### config.mk
export PLATFORM = ihp-sg13g2
export DESIGN_NAME = tl_lamp_sequencer
export DESIGN_NICKNAME = d
export VERILOG_FILES = /design/src/rtl/tl_pkg.sv /design/src/rtl/tl_interval_timer.sv /design/src/rtl/tl_lamp_sequencer.sv
export SDC_FILE = /design/constraint.sdc
export NUM_CORES = 1
export LEC_CHECK = 0
export BUFFER_PORTS_ARGS = -buffer_cell sg13g2_buf_2
export CORE_MARGIN = 20
export CORE_UTILIZATION = 40
export CTS_CLUSTER_DIAMETER = 40
export DETAILED_ROUTE_END_ITERATION = 12
export GPL_TIMING_DRIVEN = 1
export PLACE_DENSITY_LB_ADDON = 0.05
export SLEW_MARGIN = 15
export SYNTH_ARGS = -nofsm -noshare
export SYNTH_HDL_FRONTEND = slang
export SYNTH_HIERARCHICAL = 1
export SYNTH_SLANG_ARGS = --single-unit
### constraint.sdc
create_clock -name clk -period 2 [get_ports clk]
set_clock_uncertainty 0.1 [all_clocks]
set_input_delay 0.1 -clock clk [delete_from_list [all_inputs] [get_ports clk]]
set_output_delay 0.1 -clock clk [all_outputs]
set_load 0.02 [all_outputs]
### src/rtl/tl_pkg.sv
// tl_pkg: shared state encoding, road indices and request decode helpers
package tl_pkg;
  typedef enum logic [1:0] {S_CLEAR, S_GREEN, S_YELLOW, S_FAULT} state_t;
  localparam logic [1:0] MR1 = 2'd0;
  localparam logic [1:0] MR2 = 2'd1;
  localparam logic [1:0] MR3 = 2'd2;
  function automatic logic [1:0] popcount3(input logic [2:0] v);
    return 2'(v[0]) + 2'(v[1]) + 2'(v[2]);
  endfunction
  function automatic logic [1:0] oh3_to_idx(input logic [2:0] v);
    return v[2] ? MR3 : v[1] ? MR2 : MR1;
  endfunction
  function automatic logic [2:0] idx_to_oh3(input logic [1:0] i);
    return 3'b001 << i;
  endfunction
endpackage

### src/rtl/tl_interval_timer.sv
// tl_interval_timer: tick-enabled up counter that clears on demand and saturates at a terminal count
module tl_interval_timer #(
  parameter int CNT_W = 4
) (
  input  logic             clk,
  input  logic             reset,
  input  logic             clr,
  input  logic             en,
  input  logic [CNT_W-1:0] term,
  output logic             at_term
);
  logic [CNT_W-1:0] cnt_q, cnt_d;
  assign at_term = cnt_q == term;
  // clear wins; otherwise count on enable until the terminal value is reached
  always_comb cnt_d = clr ? '0 : (en && !at_term) ? cnt_q + 1'b1 : cnt_q;
  // counter register
  always_ff @(posedge clk) cnt_q <= reset ? '0 : cnt_d;
endmodule

### src/rtl/tl_lamp_sequencer.sv
// tl_lamp_sequencer: turns per-road green requests into lamp drive with yellow, all-red and min-green; TL_FAULT_FLASH_EN selects flashing-yellow fault lamps
module tl_lamp_sequencer
  import tl_pkg::*;
#(
  parameter int YELLOW_CYC = 3,
  parameter int ALLRED_CYC = 2,
  parameter int MIN_GREEN  = 4,
  parameter int CNT_W      = 4
) (
  input  logic       clk,
  input  logic       reset,
  input  logic       tick,
  input  logic [2:0] req_g,
  input  logic       fault_clr,
  output logic [2:0] red_mr,
  output logic [2:0] yellow_mr,
  output logic [2:0] green_mr,
  output logic       fault,
  output logic       busy
);
  localparam logic [CNT_W-1:0] Y_T  = CNT_W'(YELLOW_CYC - 1);
  localparam logic [CNT_W-1:0] AR_T = CNT_W'(ALLRED_CYC - 1);
  localparam logic [CNT_W-1:0] MG_T = CNT_W'(MIN_GREEN - 1);
  state_t     state_q, state_d;
  logic [1:0] road_q, road_d;
  logic       met_q, met_d;
  logic [2:0] red_q, red_d, yel_q, yel_d, grn_q, grn_d;
  logic       fault_q, fault_d, busy_q, busy_d;
  logic       t_clr, at_term, done_tick, multi, one_hot;
  logic [CNT_W-1:0] t_term;
`ifdef TL_FAULT_FLASH_EN
  logic [2:0] pre_q, pre_d;
  logic       flash_q, flash_d;
`endif
  assign multi     = popcount3(req_g) > 2'd1;
  assign one_hot   = popcount3(req_g) == 2'd1;
  assign t_term    = state_q == S_GREEN ? MG_T : state_q == S_YELLOW ? Y_T : AR_T;
  assign done_tick = tick && at_term;
  tl_interval_timer #(.CNT_W(CNT_W)) u_timer (
    .clk    (clk),
    .reset  (reset),
    .clr    (t_clr),
    .en     (tick),
    .term   (t_term),
    .at_term(at_term)
  );
  // state, road, met and registered lamp outputs
  always_ff @(posedge clk) begin
    if (reset) begin
      state_q <= S_CLEAR;
      road_q  <= MR1;
      met_q   <= 1'b0;
      red_q   <= 3'b111;
      yel_q   <= 3'b000;
      grn_q   <= 3'b000;
      fault_q <= 1'b0;
      busy_q  <= 1'b0;
`ifdef TL_FAULT_FLASH_EN
      pre_q   <= 3'd0;
      flash_q <= 1'b1;
`endif
    end else begin
      state_q <= state_d;
      road_q  <= road_d;
      met_q   <= met_d;
      red_q   <= red_d;
      yel_q   <= yel_d;
      grn_q   <= grn_d;
      fault_q <= fault_d;
      busy_q  <= busy_d;
`ifdef TL_FAULT_FLASH_EN
      pre_q   <= pre_d;
      flash_q <= flash_d;
`endif
    end
  end
  // next state: conflicts override everything; in CLEAR met remembers that clearance finished
  always_comb begin
    state_d = state_q;
    road_d  = road_q;
    met_d   = met_q;
    t_clr   = 1'b0;
    if (multi) begin
      state_d = S_FAULT;
      met_d   = 1'b0;
      t_clr   = 1'b1;
    end else begin
      case (state_q)
        S_CLEAR: begin
          met_d = met_q || done_tick;
          if (met_d && one_hot) begin
            state_d = S_GREEN;
            road_d  = oh3_to_idx(req_g);
            met_d   = 1'b0;
            t_clr   = 1'b1;
          end
        end
        S_GREEN: begin
          met_d = met_q || done_tick;
          if (met_d && req_g != idx_to_oh3(road_q)) begin
            state_d = S_YELLOW;
            t_clr   = 1'b1;
          end
        end
        S_YELLOW: begin
          if (done_tick) begin
            state_d = S_CLEAR;
            met_d   = 1'b0;
            t_clr   = 1'b1;
          end
        end
        default: begin
          if (fault_clr) begin
            state_d = S_CLEAR;
            met_d   = 1'b0;
            t_clr   = 1'b1;
          end
        end
      endcase
    end
  end
  // lamp decode from the next state; busy only for CLEAR reached through YELLOW
  always_comb begin
    grn_d   = state_d == S_GREEN ? idx_to_oh3(road_d) : 3'b000;
    yel_d   = state_d == S_YELLOW ? idx_to_oh3(road_d) : 3'b000;
    red_d   = ~(grn_d | yel_d);
    fault_d = state_d == S_FAULT;
    busy_d  = state_d == S_YELLOW ||
              (state_d == S_CLEAR && (state_q == S_YELLOW || (state_q == S_CLEAR && busy_q)));
`ifdef TL_FAULT_FLASH_EN
    pre_d   = state_q != S_FAULT ? 3'd0 : tick ? pre_q + 3'd1 : pre_q;
    flash_d = state_q != S_FAULT ? 1'b1 : (tick && pre_q == 3'd7) ? ~flash_q : flash_q;
    red_d   = fault_d ? 3'b000 : red_d;
    yel_d   = fault_d ? {3{flash_d}} : yel_d;
`else
    red_d   = fault_d ? 3'b111 : red_d;
`endif
  end
  assign red_mr    = red_q;
  assign yellow_mr = yel_q;
  assign green_mr  = grn_q;
  assign fault     = fault_q;
  assign busy      = busy_q;
endmodule

### ihp-sg13g2_excerpts/config.mk
# Excerpt of ihp-sg13g2/config.mk
# The design's config.mk overrides what is set with ?=.
export DONT_USE_CELLS += \
sg13g2_lgcp_1 \
sg13g2_sighold \
sg13g2_slgcp_1 \
sg13g2_dfrbp_2
export IO_PLACER_V ?= Metal2
export IO_PLACER_H ?= Metal3
export CORE_MARGIN ?= 17.5
export PLACE_DENSITY ?= 0.65
export MIN_ROUTING_LAYER    ?= Metal2
export MAX_ROUTING_LAYER    ?= Metal5
### ihp-sg13g2_excerpts/tech.lef
# Excerpt of ihp-sg13g2/lef/sg13g2_tech.lef
LAYER Metal2
  TYPE ROUTING ;
  DIRECTION VERTICAL ;
  PITCH 0.48 ;
  WIDTH 0.20 ;
END Metal2
LAYER Metal3
  TYPE ROUTING ;
  DIRECTION HORIZONTAL ;
  PITCH 0.42 ;
  WIDTH 0.20 ;
END Metal3
LAYER Metal4
  TYPE ROUTING ;
  DIRECTION VERTICAL ;
  PITCH 0.48 ;
  WIDTH 0.20 ;
END Metal4
LAYER Metal5
  TYPE ROUTING ;
  DIRECTION HORIZONTAL ;
  PITCH 0.42 ;
  WIDTH 0.20 ;
END Metal5
# Excerpt of ihp-sg13g2/lef/sg13g2_stdcell.lef
SITE CoreSite
  CLASS CORE ;
  SIZE 0.48 BY 3.78 ;
END CoreSite
### ihp-sg13g2_excerpts/setRC.tcl
# Excerpt of ihp-sg13g2/setRC.tcl
# Resistance in kohm and capacitance in pF, per um of wire. Final timing uses extracted values instead.
set_layer_rc -layer Metal2 -resistance 2.53519E-03 -capacitance 1.69121E-04
set_layer_rc -layer Metal3 -resistance 1.54329E-03 -capacitance 1.82832E-04
set_layer_rc -layer Metal4 -resistance 6.31424E-04 -capacitance 1.66454E-04
set_layer_rc -layer Metal5 -resistance 6.84051E-04 -capacitance 8.57431E-05
set_wire_rc -signal -resistance 2.07259E-03 -capacitance 1.73072E-04
set_wire_rc -clock -resistance 2.48603E-03 -capacitance 1.44812E-04
### ihp-sg13g2_excerpts/cells.lib
/* Excerpt of the cell library that the flow read, with its values unchanged. Cells: for some kinds
   of gate, the type with the most total area after synthesis (run 1). It also covers part of the
   worst setup path after layout (run 1). Delay tables are given for some arcs of that path, cut to
   the rows and columns near its slews and loads. Of an arc's conditions, only those that set its
   delay on the path are kept. The other tables are samples, cut to their first index points. Other
   cells, attributes and tables are omitted. */
/* ihp-sg13g2/lib/sg13g2_stdcell_typ_1p20V_25C.lib */
library (sg13g2_stdcell_typ_1p20V_25C) {
  delay_model : table_lookup;
  capacitive_load_unit (1,pf);
  leakage_power_unit : "1pW";
  time_unit : "1ns";
  voltage_unit : "1V";
  nom_temperature : 25;
  nom_voltage : 1.2;
  operating_conditions (sg13g2_stdcell_typ_1p20V_25C) {
    process : 1;
    temperature : 25;
    voltage : 1.2;
  }
  lu_table_template (TIMING_DELAY_7x7ds1) {
    variable_1 : input_net_transition;
    variable_2 : total_output_net_capacitance;
  }
  power_lut_template (passive_POWER_7x1ds1) {
    variable_1 : input_transition_time;
  }
  cell (sg13g2_a21o_1) {
    area : 12.7008;
    pin (X) {
      direction : "output";
      function : "((A1*A2)+B1)";
      max_capacitance : 0.3;
      timing () {
        related_pin : "A1";
        timing_sense : positive_unate;
        timing_type : combinational;
        when : "!B1";
        cell_rise (TIMING_DELAY_7x7ds1) {
          index_1 ("0.0186, 0.0966");
          index_2 ("0.001, 0.0234, 0.039");
          values ( \
            "0.0807687, 0.15146, 0.195473", \
            "0.116643, 0.187459, 0.231451" \
          );
        }
      }
    }
    pin (A1) {
      direction : "input";
      capacitance : 0.00271758;
    }
    pin (A2) {
      direction : "input";
      capacitance : 0.00280734;
    }
    pin (B1) {
      direction : "input";
      capacitance : 0.00263163;
    }
  }
  cell (sg13g2_a21oi_1) {
    area : 9.072;
    cell_leakage_power : 114.477;
    pin (Y) {
      direction : "output";
      function : "!((A1*A2)+B1)";
      max_capacitance : 0.3;
    }
    pin (A1) {
      direction : "input";
      capacitance : 0.00301392;
    }
    pin (A2) {
      direction : "input";
      capacitance : 0.00304949;
    }
    pin (B1) {
      direction : "input";
      capacitance : 0.00287829;
    }
  }
  cell (sg13g2_and2_1) {
    area : 9.072;
    cell_leakage_power : 137.61;
    pin (X) {
      direction : "output";
      function : "(A*B)";
      max_capacitance : 0.3;
    }
    pin (A) {
      direction : "input";
      capacitance : 0.00254256;
    }
    pin (B) {
      direction : "input";
      capacitance : 0.00253612;
    }
  }
  cell (sg13g2_dfrbpq_1) {
    area : 48.9888;
    cell_leakage_power : 510.516;
    pin (Q) {
      direction : "output";
      function : "IQ";
      max_capacitance : 0.3;
    }
    pin (CLK) {
      direction : "input";
      capacitance : 0.00276968;
      internal_power () {
        rise_power (passive_POWER_7x1ds1) {
          index_1 ("0.0186, 0.0966, 0.174");
          values ( \
            "0.0110468, 0.0106605, 0.0106869" \
          );
        }
      }
    }
    pin (D) {
      direction : "input";
      capacitance : 0.00141962;
    }
    pin (RESET_B) {
      direction : "input";
      capacitance : 0.00508666;
    }
    ff (IQ,IQN) {
      clear : "RESET_B'";
      clocked_on : "CLK";
      next_state : "D";
    }
  }
  cell (sg13g2_mux2_1) {
    area : 18.144;
    pin (X) {
      direction : "output";
      function : "(!S*A0)+(S*A1)";
      max_capacitance : 0.3;
      timing () {
        related_pin : "A1";
        timing_sense : positive_unate;
        timing_type : combinational;
        cell_fall (TIMING_DELAY_7x7ds1) {
          index_1 ("0.0186, 0.0966, 0.174");
          index_2 ("0.001, 0.0234");
          values ( \
            "0.0969935, 0.171768", \
            "0.128675, 0.204437", \
            "0.152699, 0.230586" \
          );
        }
      }
    }
    pin (A0) {
      direction : "input";
      capacitance : 0.00278055;
    }
    pin (A1) {
      direction : "input";
      capacitance : 0.00288461;
    }
    pin (S) {
      direction : "input";
      capacitance : 0.00505031;
    }
  }
  cell (sg13g2_nand2_1) {
    area : 7.2576;
    pin (Y) {
      direction : "output";
      function : "!(A*B)";
      max_capacitance : 0.3;
      timing () {
        related_pin : "A";
        timing_sense : negative_unate;
        timing_type : combinational;
        cell_rise (TIMING_DELAY_7x7ds1) {
          index_1 ("0.0186, 0.0966, 0.174");
          index_2 ("0.001, 0.0234, 0.039");
          values ( \
            "0.022718, 0.0868603, 0.130096", \
            "0.0437056, 0.129513, 0.174291", \
            "0.0541793, 0.163308, 0.213434" \
          );
        }
      }
    }
    pin (A) {
      direction : "input";
      capacitance : 0.00288593;
    }
    pin (B) {
      direction : "input";
      capacitance : 0.00297812;
    }
  }
  cell (sg13g2_nand4_1) {
    area : 10.8864;
    cell_leakage_power : 91.5718;
    pin (Y) {
      direction : "output";
      function : "!(A*B*C*D)";
      max_capacitance : 0.3;
    }
    pin (A) {
      direction : "input";
      capacitance : 0.00287103;
    }
    pin (B) {
      direction : "input";
      capacitance : 0.00301034;
    }
    pin (C) {
      direction : "input";
      capacitance : 0.00302907;
    }
    pin (D) {
      direction : "input";
      capacitance : 0.00299934;
    }
  }
  cell (sg13g2_nor2_1) {
    area : 7.2576;
    cell_leakage_power : 82.9235;
    pin (Y) {
      direction : "output";
      function : "!(A+B)";
      max_capacitance : 0.3;
    }
    pin (A) {
      direction : "input";
      capacitance : 0.00304068;
    }
    pin (B) {
      direction : "input";
      capacitance : 0.00291906;
    }
  }
  cell (sg13g2_o21ai_1) {
    area : 9.072;
    pin (Y) {
      direction : "output";
      function : "!((A1+A2)*B1)";
      max_capacitance : 0.3;
      timing () {
        related_pin : "B1";
        timing_sense : negative_unate;
        timing_type : combinational;
        when : "(!A1 * A2)";
        cell_rise (TIMING_DELAY_7x7ds1) {
          index_1 ("0.0186, 0.0966, 0.174");
          index_2 ("0.001, 0.0234, 0.039");
          values ( \
            "0.0262113, 0.103863, 0.156151", \
            "0.049992, 0.147256, 0.200681", \
            "0.0625123, 0.18345, 0.241251" \
          );
        }
      }
    }
    pin (A1) {
      direction : "input";
      capacitance : 0.00337155;
    }
    pin (A2) {
      direction : "input";
      capacitance : 0.0033406;
    }
    pin (B1) {
      direction : "input";
      capacitance : 0.00320963;
    }
  }
}
== Word-level counts from Yosys, hierarchy flattened ==
Index checks and enable logic that the tools add are counted.

* Register bits: 20
* Bits of input ports: 7
* Output and inout port bits: 11
* Word-level logic and storage cells: 68

* Add/sub/neg operators: 3
* Magnitude comparators: 1
* Eq/ne operators: 9
* Shift operators: 2
* Mux-type cells: 25
* Bitwise gates (word level): 2
* Reductions and logical operators: 17

{| class="wikitable"
|+ Operators by type and width
! cell !! count
|-
| 2-to-1 mux 2 bit || 11
|-
| 2-to-1 mux 1 bit || 9
|-
| == test 2 x 1 -> 1 bit, second input constant || 3
|-
| == test 2 bit, second input constant || 3
|-
| logical AND 1 bit || 6
|-
| 2-to-1 mux 3 bit || 2
|-
| one-hot mux 1 bit (3 select lines) || 2
|-
| one-hot mux 2 bit (3 select lines) || 1
|-
| OR reduction 2 bit || 3
|-
| << shifter 1 x 2 -> 3 bit, first input constant || 2
|-
| adder 4 x 1 -> 4 bit, second input constant || 1
|-
| == test 4 x 2 -> 1 bit || 1
|-
| logical NOT 2 bit || 2
|-
| nonzero test 4 bit || 1
|-
| logical OR 1 bit || 3
|-
| inequality test 3 bit || 1
|-
| inverter 3 bit || 1
|-
| bitwise OR 3 bit || 1
|-
| adder 1 x 1 -> 2 bit || 1
|-
| adder 2 x 1 -> 2 bit || 1
|-
| greater-than comparator 2 x 1 -> 1 bit, second input constant || 1
|-
| inequality test 2 bit, second input constant || 1
|-
| AND reduction 2 bit || 1
|-
| logical NOT 1 bit || 1
|}

== Logic depth before layout (Yosys ltp) ==
Gate-level depths: netlist (run 1).

* Depth in word-level cells: 14
* Depth in mapped cells: 15
* Gate-level depth less buffers: 15

== Modules after synthesis ==
Netlist (run 1), hierarchy kept.

{| class="wikitable"
|+ By module, submodules not included
! module !! instances !! cells each !! area an instance (um^2) !! sequential area each (um^2)
|-
| tl_lamp_sequencer || 1 || 88 || 1449.6 || 783.8
|-
| tl_interval_timer || 1 || 31 || 473.6 || 196.0
|}

== Worst setup path before layout (run 1) ==
No wires, ideal clock.

* Path type: register to register
* Start point: reg state_q[0]
* End point: reg u_timer.cnt_q[2]
* Setup time: 122 ps
* Data arrival time: 1537 ps
* Data required time: 1778 ps
* Setup slack: 242 ps
* Cell stages (with the launch flop): 15
* Path buffers: 0
* Clock period less this slack: 1758 ps
* Path through: dfrbpq_1 inv_1 nand2_1 nand2_1 xnor2_1 nand3_1 nor2_1 a21o_1 nand4_1 and2_1 o21ai_1 a21o_1 nor2_1 and2_1 mux2_1

* Word-level cells in the longest chain between the ends: 11
* Elaborated cells between the ends (all ways): 18
* Classes of those cells: 3 x eq/ne; 7 x mux; 8 x reduce/logical

{| class="wikitable"
|+ RTL lines
! element !! line !! RTL
|-
| start, declared || tl_lamp_sequencer.sv:24 || <nowiki>state_t state_q, state_d;</nowiki>
|-
| start signal, assigned || tl_lamp_sequencer.sv:63 || <nowiki>state_q <= state_d;</nowiki>
|-
| == test 2 bit || tl_lamp_sequencer.sv:37 || <nowiki>assign t_term = state_q == S_GREEN ? MG_T : state_q == S_YELLOW ? Y_T : AR_T;</nowiki>
|-
| 2-to-1 mux 2 bit || tl_lamp_sequencer.sv:37 ||
|-
| 2-to-1 mux 2 bit * || tl_lamp_sequencer.sv:37 ||
|-
| via t_term[0] || tl_lamp_sequencer.sv:30 || <nowiki>logic [CNT_W-1:0] t_term;</nowiki>
|-
| == test 4 x 2 -> 1 bit * || tl_interval_timer.sv:13 || <nowiki>assign at_term = cnt_q == term;</nowiki>
|-
| via at_term || tl_lamp_sequencer.sv:29 || <nowiki>logic t_clr, at_term, done_tick, multi, one_hot;</nowiki>
|-
| logical AND 1 bit * || tl_lamp_sequencer.sv:38 || <nowiki>assign done_tick = tick && at_term;</nowiki>
|-
| logical OR 1 bit || tl_lamp_sequencer.sv:90, tl_lamp_sequencer.sv:99 ||
|-
| logical AND 1 bit (on tied branches) || tl_lamp_sequencer.sv:100, tl_lamp_sequencer.sv:91 ||
|-
| 2-to-1 mux 1 bit (on tied branches) || tl_lamp_sequencer.sv:100, tl_lamp_sequencer.sv:91 ||
|-
| one-hot mux 1 bit (3 select lines) * || tl_lamp_sequencer.sv:88 || <nowiki>case (state_q)</nowiki>
|-
| 2-to-1 mux 1 bit * || tl_lamp_sequencer.sv:83 || <nowiki>if (multi) begin</nowiki>
|-
| via t_clr || tl_lamp_sequencer.sv:29 ||
|-
| OR reduction 2 bit (no source line) * || n/a ||
|-
| end signal, assigned || tl_interval_timer.sv:17 || <nowiki>always_ff @(posedge clk) cnt_q <= reset ? '0 : cnt_d;</nowiki>
|-
| end, declared || tl_interval_timer.sv:12 || <nowiki>logic [CNT_W-1:0] cnt_q, cnt_d;</nowiki>
|}

Mark *: on every way through the listed nets, which the timed path passes. The rest lies on a longest branch.
A chain may end at the register's enable or synchronous reset.

== Worst setup path after layout (run 1) ==
* Start point: reg state_q[0]
* End point: reg u_timer.cnt_q[3]

Same word-level chain as after synthesis.

== Cells and area after synthesis (run 1), for the excerpt's cell types ==
{| class="wikitable"
|+ Cells by type
! library cell !! count !! total area (um^2)
|-
| dfrbpq_1 || 20 || 979.8
|-
| nor2_1 || 14 || 101.6
|-
| nand4_1 || 8 || 87.1
|-
| and2_1 || 8 || 72.6
|-
| nand2_1 || 10 || 72.6
|-
| a21oi_1 || 7 || 63.5
|-
| o21ai_1 || 6 || 54.4
|-
| a21o_1 || 3 || 38.1
|-
| mux2_1 || 2 || 36.3
|-
| types not in the excerpt (17) || 41 || 417.2
|-
| total || 119 || 1923.2
|}

== Worst setup path after layout (run 1), arc by arc ==
Loads are pin plus wire capacitance. Wire resistance can move a delay away from a plain table lookup.

* Path type: register to register
* Launch clock arrival: 0.1906 ns

{| class="wikitable"
|+ Arcs
! library cell !! pins !! edges !! wire delay to the input (ns) !! input slew (ns) !! fanout !! load capacitance (pF) !! cell delay (ns)
|-
| dfrbpq_2 || CLK to Q || rise to fall || 0.0000 || 0.0597 || 6 || 0.0255 || 0.2198
|-
| inv_1 || A to Y || fall to rise || 0.0003 || 0.0516 || 3 || 0.0126 || 0.0672
|-
| nand2_1 || A to Y || rise to fall || 0.0001 || 0.0630 || 2 || 0.0088 || 0.0795
|-
| nand2_1 || A to Y || fall to rise || 0.0001 || 0.0664 || 1 || 0.0058 || 0.0521
|-
| xnor2_1 || B to Y || rise to rise || 0.0000 || 0.0436 || 2 || 0.0076 || 0.0981
|-
| nand3_1 || A to Y || rise to fall || 0.0000 || 0.0943 || 2 || 0.0083 || 0.1167
|-
| nor2_1 || B to Y || fall to rise || 0.0001 || 0.0985 || 2 || 0.0071 || 0.0979
|-
| a21o_1 || A1 to X || rise to rise || 0.0000 || 0.0859 || 4 || 0.0184 || 0.1667
|-
| nand4_1 || B to Y || rise to fall || 0.0003 || 0.0868 || 1 || 0.0046 || 0.1229
|-
| buf_4 || A to X || fall to fall || 0.0000 || 0.0988 || 4 || 0.0192 || 0.1132
|-
| and2_1 || B to X || fall to fall || 0.0003 || 0.0312 || 2 || 0.0088 || 0.0870
|-
| o21ai_1 || B1 to Y || fall to rise || 0.0001 || 0.0372 || 1 || 0.0041 || 0.0432
|-
| a21o_1 || A2 to X || rise to rise || 0.0000 || 0.0774 || 2 || 0.0075 || 0.1302
|-
| nor2_1 || B to Y || rise to fall || 0.0001 || 0.0472 || 4 || 0.0184 || 0.0769
|-
| and2_1 || B to X || fall to fall || 0.0003 || 0.0680 || 1 || 0.0035 || 0.0907
|-
| mux2_1 || A1 to X || fall to fall || 0.0000 || 0.0234 || 1 || 0.0025 || 0.1041
|}

* Data arrival time: 1.8586 ns
* Data required time: 1.9760 ns
* Setup slack: 0.1173 ns

==> results of run 1 <==
worst max-delay path by stage:
stage,to,slack (ps),cells past startpoint
2_1_floorplan,u_timer/cnt_q[2]$_SDFFE_PP0P_,240,14
3_3_place_gp,yellow_mr[1]$_SDFF_PP0_,70,12
3_5_place_dp,u_timer/cnt_q[3]$_SDFFE_PP0P_,20,14
4_1_cts,red_mr[0]$_SDFF_PP1_,40,12
5_1_grt,red_mr[0]$_SDFF_PP1_,-10,13
6_report,u_timer/cnt_q[3]$_SDFFE_PP0P_,120,15
metal layers:
layer	global-route usage [%]	vias up
Metal2	9.531	391
Metal3	6.408	17
Metal4	0	0
Metal5	0	-
Metal1	-	509
worst reg2reg max path, stage by stage (launching register included):
cell and delay [ps]:
dfrbpq_2 220, inv_1 70, nand2_1 80, nand2_1 50, xnor2_1 100, nand3_1 120, nor2_1 100, a21o_1 170
nand4_1 120, buf_4 110, and2_1 90, o21ai_1 40, a21o_1 130, nor2_1 80, and2_1 90, mux2_1 100
state kept, by name (all words and copies together) (netlist names):
signal / cells
yellow_mr: 3
green_mr: 3
state_q: 2
busy: 1
road_q: 2
fault: 1
met_q: 1
u_timer/cnt_q: 4
red_mr: 3
cell families (layout without fill, tap and decap cells):
kind of cell / after synthesis / count (layout) / synth area share, %
mux: 2 / 2 / 1.887
simple gates: 59 / 59 / 27.27
flops: 20 / 20 / 50.95
other cells: 3 / 22 / 1.132
xor+xnor: 6 / 6 / 4.528
buf+inv: 9 / 45 / 3.491
compound gates: 20 / 20 / 10.75
final cells by class:
cell class	count	area [um2]	share of cell area, %
flip-flops and latches	20	983.4	41.50
clock buffers	5	45.36	1.914
multi-input cells	87	861.8	36.37
repair buffers	32	275.8	11.64
inverters	8	43.55	1.838
tie cells	22	159.7	6.738
cells in the final DEF (no fill, tap or decap), drive strengths merged:
cell	instances
a21o	3
a21oi	7
a221oi	2
a22oi	2
and2	8
and3	1
and4	1
buf	37
dfrbpq	20
inv	8
mux2	2
nand2	10
nand2b	4
nand3	3
nand4	8
nor2	14
nor2b	4
nor3	3
o21ai	6
or2	1
or3	2
tiehi	20
tielo	2
xnor2	4
xor2	2
power by group through the flow:
stage | Sequential, uW | Combinational, uW | Clock [uW]
6_report | 557 | 93.4 | 131
5_1_grt | 556 | 104 | 153
4_1_cts | 555 | 89.9 | 139
3_5_place_dp | 564 | 89.1 | 0
3_3_place_gp | 564 | 87.7 | 0
2_1_floorplan | 569 | 52.5 | 0
through the flow:
| step | setup slack (ps) | TNS (ps) | cell area (um2) |
|---|---|---|---|
| floorplan | 241.8 | 0 | 2061 |
| global placement | 69.32 | 0 | 2261 |
| detailed placement | 23.09 | 0 | 2261 |
| CTS | 36.30 | 0 | 2321 |
| global route | -11.19 | -19.40 | 2370 |
| finish | 117.3 | 0 | 2370 |
timing repair:
item                                    CTS  global route
pin swaps                                 1             4
endpoints found under the setup margin    4            16
resized for setup                         0             3
setup buffers                             1             5
==> metrics, run 1 <==
outcome finished clean; starting density of the core 43.30%; reg-to-reg endpoint u_timer/cnt_q[3]$_SDFFE_PP0P_; Metal2 WL 1.671 mm; DR vias 917; Worst R2R Start state_q[0]$_SDFF_PP0_; critical path type register to register; Crit path max-delay family simple AND/OR/NAND/NOR gates; worst reg2reg path depth 15; P_leak 0.1347 uW; CTS Buf Count 5; post-layout util 53.35%; worst skew pair latency 190 ps; Final Cycle Share 94.13%; mapped cell area 1923 um2; DIE AREA 11960 um2; antenna cells 0; sequential area share after synthesis 50.95%; switching pwr 143.0 uW; Metal4 WL post-DR 63 um; fin crit period 1883 ps; Slew Viols, Final 0; Area contributors post-synth dfrbpq_1 (51%), nor2_1 (5.3%), nand4_1 (4.5%); row count 17; final setup fails 0; die height 109.3 um; cell internal pwr 638.1 uW; CP Capture Type register; GRT Total Usage 3.887%; sequential power share 71.3%; Core ar. 4442 um2; largest net degree at the start of global routing 9; dpl cells 163; H-tree levels 2; synthesis-to-layout area growth 23.21%; vias in the first global route 870; post-synth top area cell dfrbpq_1; crit path from state_q[0]$_SDFF_PP0_; sw frac 18.30%; power per cell area 329.7 nW/um2; # port buffers 17; Top Layer Used Metal4; DR WL Metal3 1.499 mm; I/O pin cnt 18; clock power share 16.8%; Hold Slack 20.73 ps; Chip Width 109.3 um; cell count after synthesis 119; Main synth FF type dfrbpq_1; synthesis-stage register bit count 20; slew of the pin with the lowest slew margin 244.5 ps; tap cells 0; CP Cell Sequence inv_1, nand2_1, nand2_1, xnor2_1, nand3_1, nor2_1, a21o_1, nand4_1, buf_4, and2_1, o21ai_1, a21o_1, nor2_1, and2_1, mux2_1; WP data required 1980 ps; slowest library cell on the worst path dfrbpq_2; Layout Cells excl Fill 174; post-synth cell types 26; max-fanout violation count 0; TritonCTS clock tree done; synth warn 4; synth cell count leaders dfrbpq_1 (20), nor2_1 (14), nand2_1 (10); Peak VDD IR 1.483 mV; hpwl dp 2.541 mm; reg2reg setup slack 120 ps; maxcap violations 0; slowest stage delay, CP 220 ps; Max-slew headroom 90.25%; crit-path max FO 6; clk buf depth 2; # clock sinks 20; critical path launch point type register; first-iteration detailed-routing DRC count 29; worst path arrival time 1860 ps; Logic pwr share 12.0%; WP buf/inv 2; RD Place Congestion 0.4837; wire per inst 18.59 um; Hold Startpoint tick; Post-Route WL 3.234 mm; first-pass detailed-route iteration total 4; area share of the largest cell type after synthesis 50.95%; count leader, synth dfrbpq_1; Detail Route Antenna Nets 0; PnR Total Power 781.2 uW; fill count 277; Worst Hold Class primary input to register; hold_buf cts 0; hold path endpoint u_timer/cnt_q[0]$_SDFFE_PP0P_; FMAX 0.5312 GHz; root buffer cell buf_2; initial antenna violation count 0; share of cells above drive strength 1 17.24%; final number of hold-violating endpoints 0; GRT Residual Overflow 0; hold depth 3; Worst-path clk slew 60 ps; Final #Nets 183; DRC 0; first-pass GRT wire length 5.083 mm; via/cell ratio 5.270; Avg Cell Area, Syn 16.16 um2
Power figures use the tool's default switching activity.
==> inputs of run 2 (changes only) <==
--- a/config.mk
+++ b/config.mk
@@ -12,5 +12,5 @@
 export DETAILED_ROUTE_END_ITERATION = 12
 export GPL_TIMING_DRIVEN = 1
-export PLACE_DENSITY_LB_ADDON = 0.05
+export PLACE_DENSITY_LB_ADDON = 0.15
 export SLEW_MARGIN = 15
 export SYNTH_ARGS = -nofsm -noshare
@@ -18,2 +18,3 @@
 export SYNTH_HIERARCHICAL = 1
 export SYNTH_SLANG_ARGS = --single-unit
+export TNS_END_PERCENT = 10
==> constraint.sdc (replaced) <==
create_clock -name clk -period 2 [get_ports clk]
set_clock_uncertainty 0.1 [all_clocks]
set_input_delay 0.6 -clock clk [delete_from_list [all_inputs] [get_ports clk]]
set_output_delay 0.6 -clock clk [all_outputs]
set_load 0.02 [all_outputs]
==> run 2 against run 1 <==
Net effect: wire length rose by 12%; maximum frequency fell by 4.1%; first-iteration DRC count rose by 130%; largest power group unchanged; cell count rose by 3.4%; die area did not move; hold slack improved by 210 ps; critical path type unchanged; sequential power barely moved; setup slack got worse by 80 ps.
==> metrics, run 2 (synthesis gave the netlist of run 1 again) <==
outcome finished clean (unchanged); DRC 0 (unchanged); critical path launch point type register (unchanged); I/O pin cnt 18 (unchanged); Core ar. 4442 um2 (unchanged); initial antenna violation count 0 (unchanged); GRT Total Usage 4.245% (was 3.887%); FMAX 0.5096 GHz (was 0.5312 GHz); hpwl dp 2.672 mm (was 2.541 mm); Hold Slack 231.6 ps (was 20.73 ps); via/cell ratio 5.494 (was 5.270); H-tree levels 2 (unchanged); WP data required 1980 ps (about the same); Logic pwr share 12.9% (was 12.0%); RSZ-0062 raised after global routing yes; commonest non-fill, non-tap cell in the layout buf_2 (unchanged); final number of hold-violating endpoints 0 (unchanged); Peak VDD IR 3.007 mV (was 1.483 mV); switching pwr 154.8 uW (was 143.0 uW); Metal2 WL 2.052 mm (was 1.671 mm); clk buf depth 2 (unchanged); final setup fails 0 (unchanged); # clock sinks 20 (unchanged); Metal4 WL post-DR 75 um (was 63 um); P_leak 0.1327 uW (was 0.1347 uW); Top reg by flops u_timer/cnt_q (unchanged); maxcap violations 0 (unchanged); hold_buf cts 0 (unchanged); Slew Viols, Final 0 (unchanged); Final #Nets 189 (was 183); worst skew pair latency 200 ps (was 190 ps); clock power share 17.1% (was 16.8%); slowest stage delay, CP 240 ps (was 220 ps); row count 17 (unchanged); # port buffers 17 (unchanged); share of cells above drive strength 1 20.56% (was 17.24%); Worst-path clk slew 80 ps (was 60 ps); starting density of the core 43.30% (unchanged); wire per inst 20.05 um (was 18.59 um); CP Capture Type register (unchanged); cell internal pwr 640.2 uW (was 638.1 uW); slew of the pin with the lowest slew margin 323.8 ps (was 244.5 ps); sequential power share 70.0% (was 71.3%); power per cell area 326.6 nW/um2 (was 329.7 nW/um2); largest net degree at the start of global routing 9 (unchanged); CP Cell Sequence inv_2, nand2_2, nand2_2, xnor2_1, nand3_1, nor2_2, a21o_1, nand4_1, and2_1, o21ai_1, a21o_1, nor2_1, and2_1, mux2_1 (was inv_1, nand2_1, nand2_1, xnor2_1, nand3_1, nor2_1, a21o_1, nand4_1, buf_4, and2_1, o21ai_1, a21o_1, nor2_1, and2_1, mux2_1); root buffer cell buf_2 (unchanged); TNS Setup 0 ps (unchanged); GRT Residual Overflow 0 (unchanged); die height 109.3 um (unchanged); tap cells 0 (unchanged); RD Place Congestion 0.4714 (was 0.4837); first-pass GRT wire length 5.623 mm (was 5.083 mm); Chip Width 109.3 um (unchanged); crit-path max FO 4 (was 6); CTS Buf Count 5 (unchanged); first-iteration detailed-routing DRC count 66 (was 29); Post-Route WL 3.609 mm (was 3.234 mm); first-pass detailed-route iteration total 4 (unchanged); vias in the first global route 937 (was 870); antenna cells 0 (unchanged); post-layout util 54.82% (was 53.35%); worst path arrival time 1940 ps (was 1860 ps); max-fanout violation count 0 (unchanged); TritonCTS clock tree done (unchanged); DIE AREA 11960 um2 (unchanged); DR vias 989 (was 917); Detail Route Antenna Nets 0 (unchanged); DR WL Metal3 1.481 mm (was 1.499 mm); fin crit period 1962 ps (was 1883 ps); Final Cycle Share 98.12% (was 94.13%); number of flip-flops in the largest register 4 (unchanged); synthesis-to-layout area growth 26.60% (was 23.21%); Worst Hold Class register to register (was primary input to register); most frequent cells in the layout buf_2 (25), tiehi (20), dfrbpq_1 (18), buf_1 (18), nor2_1 (12) (was buf_2 (25), tiehi (20), dfrbpq_1 (18)); sw frac 19.47% (was 18.30%); critical path type register to register (unchanged); Max-slew headroom 87.09% (was 90.25%); slowest library cell on the worst path nand4_1 (was dfrbpq_2)
==> run 2: cell types whose count changed in the layout (fill, tap and decap cells not counted) <==
| cell | previous run | this run |
|---|---|---|
| buf_1 | 11 | 18 |
| nand2_1 | 10 | 6 |
| nand2_2 | 0 | 4 |
| inv_1 | 8 | 6 |
| nor2_1 | 14 | 12 |
| nor2_2 | 0 | 2 |
| buf_4 | 1 | 0 |
| inv_2 | 0 | 1 |
| inv_4 | 0 | 1 |
==> run 2: worst max-delay path, delay by kind of cell (launching register included) <==
kind,cells,cell delay [ps]
and+or+nand+nor,8,920
AOI/OAI and AO/OA,3,360
DFF,1,220
muxes,1,110
xor gates and xnor gates,1,90
buffers and inverters,1,40
==> run 2: cell type report <==
cell class              instances  area (um2)
clock buffers                   5       45.36
flip-flops and latches         20       983.4
inverters                       8       50.80
tie cells                      22       159.7
multi-input cells              87       883.6
fillers                       266        2007
repair buffers                 38       312.1
==> run 2: power groups by stage <==
stage	logic (uW)	registers (uW)	clock network, uW
3_3_place_gp	85.7	564	0
4_1_cts	88.8	555	142
6_report	103	556	136
5_1_grt	114	556	158
3_5_place_dp	87.9	565	0
2_1_floorplan	52.5	569	0
==> run 2: what timing repair did <==
| action | CTS | global route |
|---|---|---|
| pin swaps | 1 | 12 |
| gates resized for setup | 0 | 14 |
| endpoints found under the setup margin | 1 | 17 |
| endpoints found under the hold margin | 0 | 0 |
| setup buffers | 2 | 10 |
==> run 2: worst paths after layout <==
check | to | slack [ps] | depth (start not counted) | start
max | u_timer/cnt_q[2]$_SDFFE_PP0P_ | 40 | 14 | state_q[1]$_SDFF_PP0_
min | u_timer/cnt_q[0]$_SDFFE_PP0P_ | 230 | 2 | u_timer/cnt_q[0]$_SDFFE_PP0P_
max reg2reg | u_timer/cnt_q[2]$_SDFFE_PP0P_ | 40 | 14 | state_q[1]$_SDFF_PP0_
min reg2reg | u_timer/cnt_q[0]$_SDFFE_PP0P_ | 230 | 2 | u_timer/cnt_q[0]$_SDFFE_PP0P_
==> run 2: routing by layer <==
metal / GRT usage (%) / part of all wire (%)
Metal3: 6.615 / 41
Metal4: 0 / 2.1
Metal2: 10.92 / 57
Metal5: 0 / 0
==> run 2: through the flow <==
stage,power (uW),worst slack [ps],cell area (um2),std cells
CTS,785.5,7.528,2317,170
finish,795.2,37.62,2435,180
floorplan,621.4,241.8,2061,138
global route,828.0,-67.33,2435,180
global placement,649.8,69.64,2257,163
detailed placement,652.7,32.47,2257,163
==> inputs of run 3 (changes only) <==
CORE_AREA = 20 20 83 86   (was default)
CORE_MARGIN = default   (was 20)
CORE_UTILIZATION = default   (was 40)
DIE_AREA = 0 0 103 106   (was default)
PLACE_DENSITY = 0.72   (was default)
PLACE_DENSITY_LB_ADDON = default   (was 0.15)
==> run 3 against run 2 <==
Net effect: critical path type unchanged; via count rose by 1.8%; clock-buffer cell count did not move; total power fell by 0.50%; design area rose by 0.37%; register-to-register slack barely moved; maximum frequency fell by 0.20%; sequential power barely moved; first-iteration DRC count rose by 52%; largest cell class unchanged; hold slack got worse by 3.4 ps; critical path depth fell by 1; setup slack got worse by 4.0 ps.
==> metrics, run 3 (synthesis gave the netlist of run 1 again) <==
maxcap violations 0 (unchanged); first-iteration detailed-routing DRC count 100 (was 66); Chip Width 103 um (was 109.3 um); Worst-path clk slew 60 ps (was 80 ps); TritonCTS clock tree done (unchanged); P_leak 0.09124 uW (was 0.1327 uW); tap cells 0 (unchanged); GRT Residual Overflow 0 (unchanged); post-layout util 64.76% (was 54.82%); antenna cells 0 (unchanged); hpwl dp 2.641 mm (was 2.672 mm); WP data required 1980 ps (about the same); RD Place Congestion 0.4723 (was 0.4714); # port buffers 17 (unchanged); first-pass GRT wire length 5.464 mm (was 5.623 mm); max-fanout violation count 0 (unchanged); row count 16 (was 17); cell internal pwr 642.1 uW (was 640.2 uW); clock power share 16.4% (was 17.1%); Post-Route WL 3.633 mm (was 3.609 mm); power per cell area 323.7 nW/um2 (was 326.6 nW/um2); Slew Viols, Final 0 (unchanged); Final #Nets 191 (was 189); initial antenna violation count 0 (unchanged); GRT Total Usage 4.720% (was 4.245%); setup slack after layout 33.62 ps (was 37.62 ps); CP Cell Sequence inv_2, nand2_2, nand2_2, xnor2_1, nand3_1, nor2_2, a21o_1, nand4_1, a221oi_1, buf_1, buf_1, nor2_1, and2_1 (was inv_2, nand2_2, nand2_2, xnor2_1, nand3_1, nor2_2, a21o_1, nand4_1, and2_1, o21ai_1, a21o_1, nor2_1, and2_1, mux2_1); number of flip-flops in the largest register 4 (unchanged); crit-path max FO 5 (was 4); Core ar. 3774 um2 (was 4442 um2); worst skew pair latency 190 ps (was 200 ps); CP Capture Type register (unchanged); DR WL Metal3 1.384 mm (was 1.481 mm); DRC 0 (unchanged); via/cell ratio 5.533 (was 5.494); FMAX 0.5085 GHz (was 0.5096 GHz); DIE AREA 10920 um2 (was 11960 um2); Metal2 WL 1.932 mm (was 2.052 mm); commonest non-fill, non-tap cell in the layout buf_2 (unchanged); RSZ-0062 raised after global routing yes (unchanged); CTS Buf Count 5 (unchanged); die height 106 um (was 109.3 um); I/O pin cnt 18 (unchanged); Peak VDD IR 1.870 mV (was 3.007 mV); Detail Route Antenna Nets 0 (unchanged); Crit path max-delay family simple AND/OR/NAND/NOR gates (unchanged); starting density of the core 50.96% (was 43.30%); final setup fails 0 (unchanged); Top reg by flops u_timer/cnt_q (unchanged); Final Cycle Share 98.32% (was 98.12%); sw frac 18.83% (was 19.47%); PnR Total Power 791.2 uW (was 795.2 uW); outcome finished clean (unchanged); hold_buf cts 0 (unchanged); pre-CTS WS -81.61 ps (was 32.47 ps); Max-slew headroom 86.93% (was 87.09%); clk buf depth 2 (unchanged); DR vias 1007 (was 989); Layout Cells excl Fill 182 (was 180); switching pwr 149.0 uW (was 154.8 uW); Logic pwr share 13.2% (was 12.9%); WP buf/inv 3 (was 1); Hold Slack 228.2 ps (was 231.6 ps); fin crit period 1966 ps (was 1962 ps); dpl cells 161 (was 163); largest net degree at the start of global routing 9 (unchanged); share of cells above drive strength 1 19.78% (was 20.56%); # clock sinks 20 (unchanged); synthesis-to-layout area growth 27.08% (was 26.60%); H-tree levels 2 (unchanged); root buffer cell buf_2 (unchanged); worst path arrival time 1950 ps (was 1940 ps); slowest library cell on the worst path a221oi_1 (was nand4_1); first-pass detailed-route iteration total 4 (unchanged); most frequent cells in the layout buf_2 (23), buf_1 (22), tiehi (20) (was buf_2 (25), tiehi (20), dfrbpq_1 (18), buf_1 (18), nor2_1 (12)); critical path type register to register (unchanged); final number of hold-violating endpoints 0 (unchanged); critical path launch point type register (unchanged); Worst Hold Class register to register (unchanged); vias in the first global route 898 (was 937); wire per inst 19.96 um (was 20.05 um); Metal4 WL post-DR 317 um (was 75 um); sequential power share 70.4% (was 70.0%); slew of the pin with the lowest slew margin 327.6 ps (was 323.8 ps); slowest stage delay, CP 340 ps (was 240 ps)
[run 3: routing by layer]
metal	vias up	part of all wire [%]	GRT usage, %
Metal2	419	53	13.43
Metal1	525	-	-
Metal5	-	0	0
Metal4	0	8.7	0.1379
Metal3	63	38	6.419
[run 3: stage by stage]
stage	setup TNS (ps)	area, um2
3_3_place_gp	0	2243
6_report	0	2444
2_1_floorplan	0	2061
4_1_cts	0	2319
3_5_place_dp	-203.8	2243
5_1_grt	-922.3	2444
[run 3: final timing paths]
check	start	endpoint	slack [ps]	depth (start not counted)
min	u_timer/cnt_q[0]$_SDFFE_PP0P_	u_timer/cnt_q[0]$_SDFFE_PP0P_	230	2
min reg2reg	u_timer/cnt_q[0]$_SDFFE_PP0P_	u_timer/cnt_q[0]$_SDFFE_PP0P_	230	2
max reg2reg	state_q[1]$_SDFF_PP0_	green_mr[1]$_SDFF_PP0_	30	13
max	state_q[1]$_SDFF_PP0_	green_mr[1]$_SDFF_PP0_	30	13
[run 3: worst min-delay path, delay by kind of cell (launching register included)]
family                 cells  cell delay (ps)
buffers and inverters      1               40
AO/OA/AOI/OAI              1               60
flip-flops                 1              200
[run 3: layout make-up]
class,instances,area [um2]
Sequential cell,20,983.4
Timing Repair Buffer,40,323.0
Clock buffer,5,45.36
Tie cell,22,159.7
Multi-Input combinational cell,87,885.4
Fill cell,205,1330
Inverter,8,47.17
[run 3: power groups by stage]
stage / Sequential [uW] / Clock (uW) / Combinational, uW
floorplan: 569 / 0 / 52.5
global placement: 565 / 0 / 83.9
detailed placement: 565 / 0 / 86.1
CTS: 556 / 134 / 86.9
global route: 557 / 148 / 117
finish: 557 / 130 / 104
[run 3: timing repair]
| item | CTS | global route |
|---|---|---|
| endpoints found under the setup margin | 8 | 17 |
| pin swaps | 2 | 8 |
| setup buffers | 3 | 13 |
| gates resized for setup | 1 | 11 |
